File: config.mk
export PLATFORM = asap7
export DESIGN_NAME = comparator_arbiter
export DESIGN_NICKNAME = d
export VERILOG_FILES = /design/src/rtl/comparator_arbiter.sv
export SDC_FILE = /design/constraint.sdc
export NUM_CORES = 1
export LEC_CHECK = 0
export BUFFER_PORTS_ARGS = -buffer_cell BUFx2_ASAP7_75t_R
export CORE_MARGIN = 1
export CORE_UTILIZATION = 40
export CORNER = TC
export CTS_CLUSTER_SIZE = 25
export DETAILED_ROUTE_END_ITERATION = 7
export REMOVE_ABC_BUFFERS = 1
export SLEW_MARGIN = 5
export SYNTH_ARGS = -nofsm -noshare
export SYNTH_HDL_FRONTEND = slang
export SYNTH_SLANG_ARGS = --single-unit
File: constraint.sdc
# times in ps, capacitances in fF
create_clock -name clk -period 1130 [get_ports clk]
set_input_delay 339 -clock clk [delete_from_list [all_inputs] [get_ports clk]]
set_output_delay 339 -clock clk [all_outputs]
set_load 0.5 [all_outputs]
File: src/rtl/comparator_arbiter.sv
// Round-robin arbiter sharing one unsigned magnitude comparator among N_REQ clients.
// Optional saturating result counters when CMP_STATS_EN is defined.
module comparator_arbiter #(
  parameter int unsigned N_REQ = 4,
  parameter int unsigned WIDTH = 4,
  localparam int unsigned ID_W = $clog2(N_REQ)
) (
  input  logic                   clk,
  input  logic                   rst_n,
  input  logic [N_REQ-1:0]       req,
  input  logic [N_REQ*WIDTH-1:0] a_flat,
  input  logic [N_REQ*WIDTH-1:0] b_flat,
  output logic [N_REQ-1:0]       gnt,
  output logic                   res_valid,
  output logic [ID_W-1:0]        res_id,
  output logic                   less,
  output logic                   equal,
  output logic                   greater,
`ifdef CMP_STATS_EN
  output logic [7:0]             cnt_less,
  output logic [7:0]             cnt_equal,
  output logic [7:0]             cnt_greater,
`endif
  input  logic                   res_ack
);

  typedef enum logic [1:0] {IDLE, CMP, HOLD} state_t;

  state_t          state, state_nxt;
  logic [ID_W-1:0] ptr, ptr_nxt;
  logic [ID_W-1:0] id_q;
  logic [WIDTH-1:0] a_q, b_q;
  logic            found_c;
  logic [ID_W-1:0] win_c;
  logic [31:0]     idx_c;
  logic            lt_c, eq_c, gt_c;

  // Round-robin scan starting at ptr, wrapping modulo N_REQ
  always_comb begin
    found_c = 1'b0;
    win_c   = '0;
    idx_c   = '0;
    for (int unsigned k = 0; k < N_REQ; k++) begin
      idx_c = (32'(ptr) + k) % N_REQ;
      if (!found_c && req[ID_W'(idx_c)]) begin
        found_c = 1'b1;
        win_c   = ID_W'(idx_c);
      end
    end
  end

  assign ptr_nxt = (win_c == ID_W'(N_REQ - 1)) ? '0 : win_c + 1'b1;

  assign lt_c = (a_q < b_q);
  assign eq_c = (a_q == b_q);
  assign gt_c = (a_q > b_q);

  // State register
  always_ff @(posedge clk or negedge rst_n) begin
    if (!rst_n) state <= IDLE;
    else        state <= state_nxt;
  end

  // Next-state logic
  always_comb begin
    state_nxt = state;
    case (state)
      IDLE:    if (found_c) state_nxt = CMP;
      CMP:     state_nxt = HOLD;
      HOLD:    if (res_ack) state_nxt = IDLE;
      default: state_nxt = IDLE;
    endcase
  end

  // Mealy grant, only while idle
  always_comb begin
    gnt = '0;
    if (state == IDLE && found_c) gnt[win_c] = 1'b1;
  end

  // Operand capture, compare result and handshake registers
  always_ff @(posedge clk or negedge rst_n) begin
    if (!rst_n) begin
      ptr       <= '0;
      id_q      <= '0;
      a_q       <= '0;
      b_q       <= '0;
      res_valid <= 1'b0;
      res_id    <= '0;
      less      <= 1'b0;
      equal     <= 1'b0;
      greater   <= 1'b0;
    end else begin
      case (state)
        IDLE: if (found_c) begin
          a_q  <= a_flat[32'(win_c) * WIDTH +: WIDTH];
          b_q  <= b_flat[32'(win_c) * WIDTH +: WIDTH];
          id_q <= win_c;
          ptr  <= ptr_nxt;
        end
        CMP: begin
          less      <= lt_c;
          equal     <= eq_c;
          greater   <= gt_c;
          res_id    <= id_q;
          res_valid <= 1'b1;
        end
        HOLD: if (res_ack) res_valid <= 1'b0;
        default: ;
      endcase
    end
  end

`ifdef CMP_STATS_EN
  // Saturating per-outcome counters, bumped on every CMP->HOLD transition
  always_ff @(posedge clk or negedge rst_n) begin
    if (!rst_n) begin
      cnt_less    <= '0;
      cnt_equal   <= '0;
      cnt_greater <= '0;
    end else if (state == CMP) begin
      if (lt_c && cnt_less    != 8'hFF) cnt_less    <= cnt_less + 8'd1;
      if (eq_c && cnt_equal   != 8'hFF) cnt_equal   <= cnt_equal + 8'd1;
      if (gt_c && cnt_greater != 8'hFF) cnt_greater <= cnt_greater + 8'd1;
    end
  end
`endif

endmodule

==> flow_summary.yaml, run 1 <==
floorplan:
  die_h_um: 9.973
  dieWidth_um: 9.973
  rows: 29
  start_util_pct: 40.91
  core_area_um2: 62.15
  io_pins: 49
  die-area_um2: 99.46
pwr:
  finalPower_uw: 151.5
  pwr_density_cell_nw_per_um2: 5015
  vdd_ir_drop_max_mv: 1.055
  p_leak_nw: 19.71
clock_network:
  hold_buffers: 0
  cts_resized: 0
  cts_made_buffers: 3
  cts_sinks: 20
  postCtsSetupRepairBufs: 0
  clk_latency_ps: 48
  h-tree-depth: 1
  clock-root-buffer: "BUFx2"
  cts_buffer_depth: 2
  clk_pin_slew_worst_paths_ps: 34
  cts_tree: "built"
critical_path:
  path_cells: "BUFx2, INVx1, AO21x1, AOI221x1, AND3x1, BUFx2"
  slowest_delay_ps: 93
  cp-startpoint: "req[1]"
  r2r_setup_slack_ps: 767
  start_kind: "primary input"
  cp.required_ps: 791
  r2r.worst_path.cells: 5
  end_kind: "output pin"
  cpMostUsedCell: "BUFx2"
  rr_endpoint: "a_q[1]"
  path_delay_family: "compound AO/OA/AOI/OAI gates"
  path_class: "in -> out"
  arrival_ps: 622
  critical_path.max_fanout: 18
  reg2reg_from: "ptr[1]"
  crit_slowest_cell: "AOI221x1"
  critical_path_buf_inv_count: 3
yosys:
  synthesis.area_um2: 25.43
  yosysSeqAreaShare_pct: 29.82
  synthDistinctLibCells: 29
  ys_warn_count: 1
  synth_cells: 192
  syn_avg_cell_area_um2: 0.1324
  ys_seq_elements: 20
min_path:
  hold_path_end: "greater"
  hold_class: "reg -> reg"
  min_from: "greater"
  whs_path_depth: 1
drt:
  drtPass1Iterations: 3
  wl_per_cell_um: 1.656
  drc: 0
  vias: 1992
  totalWireLength_um: 505
  avgViaCountPerCell: 6.531
  ant_nets: 0
  drtIter0Drc: 62
timing:
  slew_headroom_pct: 45.83
  holdWs_ps: 56.15
  hold_viol: 0
  finalSetupViolations: 0
  setup_tns_ps: 0
  worst_pin_slew_ps: 173.3
  fin_skew_ps: 5.590
  fin_crit_sh_pct: 85.08
  fmax_mhz: 1040
  rsz0062_at_grt: "no"
  fin_crit_ps: 961.4
  maxSlewViolCount: 0
grt:
  overflow: 0
  grt_max_degree: 25
  grt_pass1_vias: 1939
  grt_pass1_wl_um: 850
  grtUsageTotal_pct: 6.380
outcome:
  outcome: "completed"
layout:
  layout.nets: 287
  area_delta_synth_final_pct: 18.81
  final_cell_mix: "BUFx2 (51), AND2x2 (22), DFFASRHQNx1 (20), TIEHIx1 (20), INVx1 (17)"
  drive_above_1_share_pct: 44.53
  final_common_cell: "BUFx2"
  n_antenna_cell: 0
  fin_area_um2: 30.21
placed_design:
  io_buffers: 48
  dp_hpwl_um: 390.8
  globalplace.congestion: 0.5094
  placed_area_um2: 29.92
job:
  cap_violations: 0
logic make-up (layout without fill, tap and decap cells):
group           count (synthesis)  in the layout  synth area share, %
xor+xnor                        4              4                2.523
flops                          20             20                29.82
other cells                     1             20               0.1720
compound gates                 57             57                30.73
buf+inv                        36             72                9.748
simple gates                   74             74                27.01
how the worst max path moves through the flow:
stage,end,slack [ps],cells past startpoint
after floorplan,gnt[0],270,3
after global placement,gnt[3],171,6
after detailed placement,gnt[3],169,6
after CTS,gnt[3],169,6
after global routing,gnt[1],156,6
final,gnt[3],169,6
final cells by class:
type                            instances  area, um2
Tap cell                               58      1.691
Clock buffer                            3     0.2187
Sequential cell                        20      7.582
Multi-Input combinational cell        135      15.32
Fill cell                             366      31.94
Timing Repair Buffer                   49      3.587
Clock inverter                          1    0.07290
Inverter                               19     0.8602
Tie cell                               20     0.8748
layer usage:
metal / wire length, um / GRT usage (%)
M5: 23 / 2.656
M2: 208 / 14.47
M7: 0 / 0
M3: 233 / 12.26
M4: 40 / 1.767
M6: 0 / 0
state kept, by name (all words and copies together), names as in the netlist:
signal and flops:
a_q 4, id_q 2, res_valid 1, equal 1, state 2, greater 1
ptr 2, res_id 2, b_q 4, less 1
cell usage after synthesis (all sizes together):
| cell type | count | share of area [%] |
|---|---|---|
| AND2 | 22 | 7.6 |
| DFFASRHQN | 20 | 30 |
| INV | 19 | 3.4 |
| BUF | 17 | 6.4 |
| AND4 | 16 | 6.4 |
| OA211 | 10 | 4.6 |
| AOI221 | 9 | 7.2 |
| NOR2 | 9 | 3.1 |
| OAI21 | 9 | 4.1 |
| OR4 | 9 | 3.6 |
| AO21 | 8 | 2.8 |
| AO222 | 8 | 5.5 |
| NAND2 | 8 | 2.8 |
| OA21 | 8 | 3.2 |
| AND3 | 6 | 2.1 |
| XOR2 | 3 | 1.9 |
| OA31 | 2 | 1.7 |
| OR3 | 2 | 0.69 |
| AO221 | 1 | 0.57 |
| AOI21 | 1 | 0.46 |
| OAI22 | 1 | 0.57 |
| OR2 | 1 | 0.34 |
| OR5 | 1 | 0.46 |
| TIEHI | 1 | 0.17 |
| XNOR2 | 1 | 0.63 |
power breakdown:
part,switching (mW),internal (mW)
Clock,0.00676,0.00313
Combinational,0.0447,0.0473
Sequential,0.0128,0.0368
metrics by stage:
step           cells  util (%)  worst slack, ps
3_3_place_gp     301     48.14            171.0
4_1_cts          305     48.60            169.3
6_report         305     48.60            168.6
3_5_place_dp     301     48.14            169.4
2_1_floorplan    194         -            269.5
5_1_grt          305     48.60            156.2
Note: power is estimated with default switching activity, not from simulation.
==> inputs of run 2 (changes only) <==
--- a/config.mk
+++ b/config.mk
@@ -5,6 +5,7 @@
 export SDC_FILE = /design/constraint.sdc
 export NUM_CORES = 1
 export LEC_CHECK = 0
+export ABC_AREA = 1
 export BUFFER_PORTS_ARGS = -buffer_cell BUFx2_ASAP7_75t_R
 export CORE_MARGIN = 1
 export CORE_UTILIZATION = 40
==> run 2 against run 1 <==
  * Non-clock buffer count grew 2
  * First-iteration DRC count shrank 71%
  * Routed wire length fell by 6.1%
  * Register-to-register slack got worse by 150 ps
  * Die area increased by 4.3%
  * Sequential share of layout area down 1.7 points
  * Core utilization rose by 0.51 points
  * Via count decreased by 7.2%
  * Critical path type unchanged
  * Critical endpoint unchanged
==> flow_summary.yaml, run 2 <==
yosys:
  synth-main-ff-cell: "DFFASRHQNx1"
  yosysSeqAreaShare_pct: 28.28
  synthesis.area_um2: 26.81
  synthDistinctLibCells: 30
  synthTopCellsByCount: "NOR2x1 (41), INVx1 (34), NAND2x1 (30)"
  ys_seq_elements: 20
  ys_warn_count: 1
  syn_avg_cell_area_um2: 0.1208
  synth.top_cell.area_share_pct: 28.28
  yosys.area.top_type: "DFFASRHQNx1"
  ys_top_cells_by_area: "DFFASRHQNx1 (28%), NOR2x1 (13%), OAI21x1 (10%)"
  synthArstFlopShare_pct: 100.0
  yosysMostFrequentCell: "NOR2x1"
  synth_cells: 222
timing:
  setup_tns_ps: 0
  fin_skew_ps: 2.177
  finalSetupViolations: 0
  rsz0062_at_grt: "no"
  hold_viol: 0
  fmax_mhz: 991.8
  slew_headroom_pct: 47.30
  fin_crit_ps: 1008
  maxSlewViolCount: 0
  worst_pin_slew_ps: 168.6
  fin_crit_sh_pct: 89.23
critical_path:
  critical_path.max_fanout: 10
  path_cells: "BUFx2, NAND2x1, OAI21x1, NAND2x1, NAND2x2, OAI21x1, OAI21x1, NOR2x1, INVx1, NOR2x1, BUFx2"
  cp.required_ps: 791
  end_kind: "output pin"
  arrival_ps: 669
  reg2reg_from: "ptr[0]"
  cp-startpoint: "req[3]"
  r2r_setup_slack_ps: 621
  start_kind: "primary input"
  r2r.worst_path.cells: 10
  slowest_delay_ps: 63
  cpMostUsedCell: "OAI21x1"
  rr_endpoint: "b_q[2]"
  path_class: "in -> out"
  crit_slowest_cell: "OAI21x1"
placed_design:
  dp_hpwl_um: 395.3
  globalplace.congestion: 0.5141
  io_buffers: 48
min_path:
  min_from: "res_valid"
  hold_path_end: "res_valid"
  hold_class: "reg -> reg"
  whs_path_depth: 1
job:
  cap_violations: 0
layout:
  area_delta_synth_final_pct: 20.99
  layout.nets: 328
  drive_above_1_share_pct: 28.47
  n_antenna_cell: 0
  final_cell_mix: "BUFx2 (51), NOR2x1 (41), INVx1 (34)"
  final_common_cell: "BUFx2"
  reg_top3: "a_q: 4 flops, b_q: 4 flops"
floorplan:
  die_h_um: 10.19
  start_util_pct: 40.60
  io_pins: 49
  dieWidth_um: 10.19
  rows: 30
  core_area_um2: 66.05
  die-area_um2: 103.8
clock_network:
  hold_buffers: 0
  clk_pin_slew_worst_paths_ps: 34
  clk_latency_ps: 46
  cts_sinks: 20
  cts_buffer_depth: 2
  clock-root-buffer: "BUFx2"
  cts_made_buffers: 3
  h-tree-depth: 1
  cts_resized: 0
  postCtsSetupRepairBufs: 0
  cts_tree: "built"
grt:
  overflow: 0
  grt_pass1_vias: 1920
  grt_max_degree: 21
  grt_pass1_wl_um: 829
  grtUsageTotal_pct: 6.297
drt:
  drtPass1Iterations: 2
  avgViaCountPerCell: 5.313
  drc: 0
  wl_per_cell_um: 1.362
  vias: 1849
  ant_nets: 0
  drtIter0Drc: 18
  totalWireLength_um: 474
outcome:
  outcome: "completed"
run 2: changes by cell type in the layout (fill, tap and decap cells not counted), moves of 12 or more:
cell | previous run | this run
NOR2x1 | 9 | 41
NAND2x1 | 8 | 30
INVx1 | 17 | 34
AND4x1 | 16 | 0
OAI21x1 | 9 | 24
AOI21x1 | 1 | 14
AND2x2 | 22 | 10
run 2: critical path, delay by kind of cell:
kind                   cells  cell delay [ps]
AO/OA/AOI/OAI              3              147
buffers and inverters      3               66
AND/OR/NAND/NOR            5              114
run 2: final cells by class:
cell class	instances	area (um2)
fill	372	33.61
multi-input combinational	156	16.39
sequential	20	7.582
timing repair buffer	51	3.762
tap	60	1.750
inverter	37	1.691
tie	20	0.8748
clock buffer	4	0.3937
run 2: logic make-up after synthesis:
kind of cell | Yosys count | synth area share, %
AOI/OAI and AO/OA | 51 | 21.86
xor gates and xnor gates | 2 | 1.196
buffers and inverters | 45 | 10.44
DFF | 20 | 28.28
other | 1 | 0.1631
and+or+nand+nor | 103 | 38.06
run 2: routing by layer:
| metal | global-route usage (%) | routed length (um) | share of wire (%) | vias up |
|---|---|---|---|---|
| M1 | - | - | - | 800 |
| M2 | 12.44 | 169 | 36 | 950 |
| M3 | 13.03 | 235 | 50 | 79 |
| M4 | 2.661 | 48 | 10 | 20 |
| M5 | 2.561 | 21 | 4.4 | 0 |
| M6 | 0 | 0 | 0 | 0 |
| M7 | 0 | 0 | 0 | - |
run 2: through the flow:
step / hold WS (ps) / setup slack, ps / instance area [um2] / utilization (%) / instances
2_1_floorplan: 56.02 / 131.8 / 26.54 / - / 233
3_3_place_gp: 57.99 / 126.0 / 32.05 / 48.52 / 344
3_5_place_dp: 58.56 / 120.1 / 32.05 / 48.52 / 344
4_1_cts: 56.34 / 120.1 / 32.44 / 49.12 / 348
5_1_grt: 58.07 / 99.95 / 32.44 / 49.12 / 348
6_report: 56.27 / 121.8 / 32.44 / 49.12 / 348
run 2: how the worst max path moves through the flow:
| stage | endpoint | slack (ps) |
|---|---|---|
| CTS | gnt[3] | 120 |
| finish | gnt[3] | 122 |
| global route | gnt[3] | 100 |
| floorplan | gnt[3] | 132 |
| global placement | gnt[3] | 126 |
| detailed placement | gnt[3] | 120 |
Power of run 2 is not shown: default switching activity piles up to over one toggle a cycle in this logic, so the estimate is an artifact.
==> inputs of run 3 (changes only) <==
--- a/config.mk
+++ b/config.mk
@@ -8,10 +8,11 @@
 export ABC_AREA = 1
 export BUFFER_PORTS_ARGS = -buffer_cell BUFx2_ASAP7_75t_R
 export CORE_MARGIN = 1
-export CORE_UTILIZATION = 40
+export CORE_UTILIZATION = 55
 export CORNER = TC
 export CTS_CLUSTER_SIZE = 25
 export DETAILED_ROUTE_END_ITERATION = 7
+export PLACE_DENSITY = 0.82
 export REMOVE_ABC_BUFFERS = 1
 export SLEW_MARGIN = 5
 export SYNTH_ARGS = -nofsm -noshare
==> run 3 against run 2 <==
  * Critical path depth did not move
  * Fmax is 0.92% lower
  * Register-to-register slack got worse by 6 ps
  * Hold slack gained 1.1 ps
  * Non-clock buffer count stayed put
==> flow_summary.yaml, run 3 (synthesis gave the netlist of run 2 again) <==
clock_network:
  clock-root-buffer: "BUFx2"
  postCtsSetupRepairBufs: 0
  cts_sinks: 20
  cts_resized: 0
  h-tree-depth: 1
  clk_latency_ps: 46
  cts_made_buffers: 3
  clk_pin_slew_worst_paths_ps: 36
  cts_buffer_depth: 2
  cts_tree: "built"
  hold_buffers: 0
critical_path:
  end_kind: "output pin"
  start_kind: "primary input"
  r2r_setup_slack_ps: 615
  path_class: "in -> out"
  r2r.worst_path.cells: 10
  arrival_ps: 679
  cp.required_ps: 791
  reg2reg_from: "ptr[0]"
  critical_path.max_fanout: 12
  rr_endpoint: "a_q[0]"
timing:
  fmax_mhz: 982.7
  fin_skew_ps: 2.824
  finalSetupViolations: 0
  hold_viol: 0
  rsz0062_at_grt: "no"
  fin_crit_sh_pct: 90.06
  slew_headroom_pct: 47.55
  fin_crit_ps: 1018
  maxSlewViolCount: 0
  worst_pin_slew_ps: 167.8
  setup_tns_ps: 0
drt:
  avgViaCountPerCell: 5.601
  ant_nets: 0
  vias: 1893
  wirelength_m2_um: 156
  drtPass1Iterations: 2
  drc: 0
  drtIter0Drc: 10
  wl_m3_um: 232
  wl_per_cell_um: 1.358
  wl_m4_um: 45
  totalWireLength_um: 459
layout:
  area_delta_synth_final_pct: 19.90
  layout.nets: 328
  final_cell_mix: "BUFx2 (51), NOR2x1 (41), INVx1 (34)"
  drive_above_1_share_pct: 28.47
  n_antenna_cell: 0
  final_common_cell: "BUFx2"
  reg_top3: "a_q: 4 flops, b_q: 4 flops"
placed_design:
  io_buffers: 48
  dp_hpwl_um: 390.1
  globalplace.congestion: 0.4992
floorplan:
  core_area_um2: 46.66
  die-area_um2: 80.68
  start_util_pct: 57.47
  rows: 25
  die_h_um: 8.982
  io_pins: 49
  dieWidth_um: 8.982
grt:
  grt_pass1_vias: 1916
  overflow: 0
  grt_pass1_wl_um: 798
  grt_max_degree: 21
  grtUsageTotal_pct: 7.799
min_path:
  hold_class: "reg -> reg"
  whs_path_depth: 1
  hold_path_end: "greater"
  min_from: "greater"
outcome:
  outcome: "completed"
job:
  cap_violations: 0
==> run 3: cell counts in the layout (fill, tap and decap cells not counted) <==
No cell type changed its count.
==> run 3: per-layer routing <==
| metal | vias to the layer above | GRT usage, % | share of wire (%) |
|---|---|---|---|
| M1 | 800 | - | - |
| M2 | 968 | 14.71 | 34 |
| M3 | 100 | 16.89 | 51 |
| M4 | 25 | 2.676 | 9.8 |
| M5 | 0 | 3.462 | 5.4 |
| M6 | 0 | 0 | 0 |
| M7 | - | 0 | 0 |
==> run 3: final cells by class <==
class	instances	area, um2
fillers	274	14.51
well taps	50	1.458
tie cells	20	0.8748
clock buffers	4	0.3937
inverters	37	1.691
repair buffers	51	3.762
multi-input cells	156	16.39
flip-flops and latches	20	7.582
==> run 3: how the worst max path moves through the flow <==
stage,from,to,slack [ps],cells after the start
after CTS,req[3],gnt[3],113,11
final,req[3],gnt[3],112,11
after floorplan,req[3],gnt[3],132,9
after detailed placement,req[3],gnt[3],113,11
after global placement,req[3],gnt[3],120,11
after global routing,req[3],gnt[3],99,11
==> run 3: critical path, cell delays in order <==
cell	delay [ps]
BUFx2	19
NAND2x1	14
OAI21x1	27
NAND2x1	33
NAND2x2	18
OAI21x1	56
OAI21x1	71
NOR2x1	36
INVx1	27
NOR2x1	15
BUFx2	21
==> run 3: per-stage QoR <==
step / utilization, % / worst slack [ps] / area [um2] / instances / hold slack (ps)
6_report: 68.91 / 112.3 / 32.15 / 338 / 57.35
5_1_grt: 68.91 / 98.56 / 32.15 / 338 / 59.23
4_1_cts: 68.91 / 112.6 / 32.15 / 338 / 57.21
3_5_place_dp: 68.06 / 112.9 / 31.76 / 334 / 58.71
3_3_place_gp: 68.06 / 119.8 / 31.76 / 334 / 57.79
2_1_floorplan: - / 131.8 / 26.54 / 233 / 56.02
Power of run 3 is left out for the same reason.
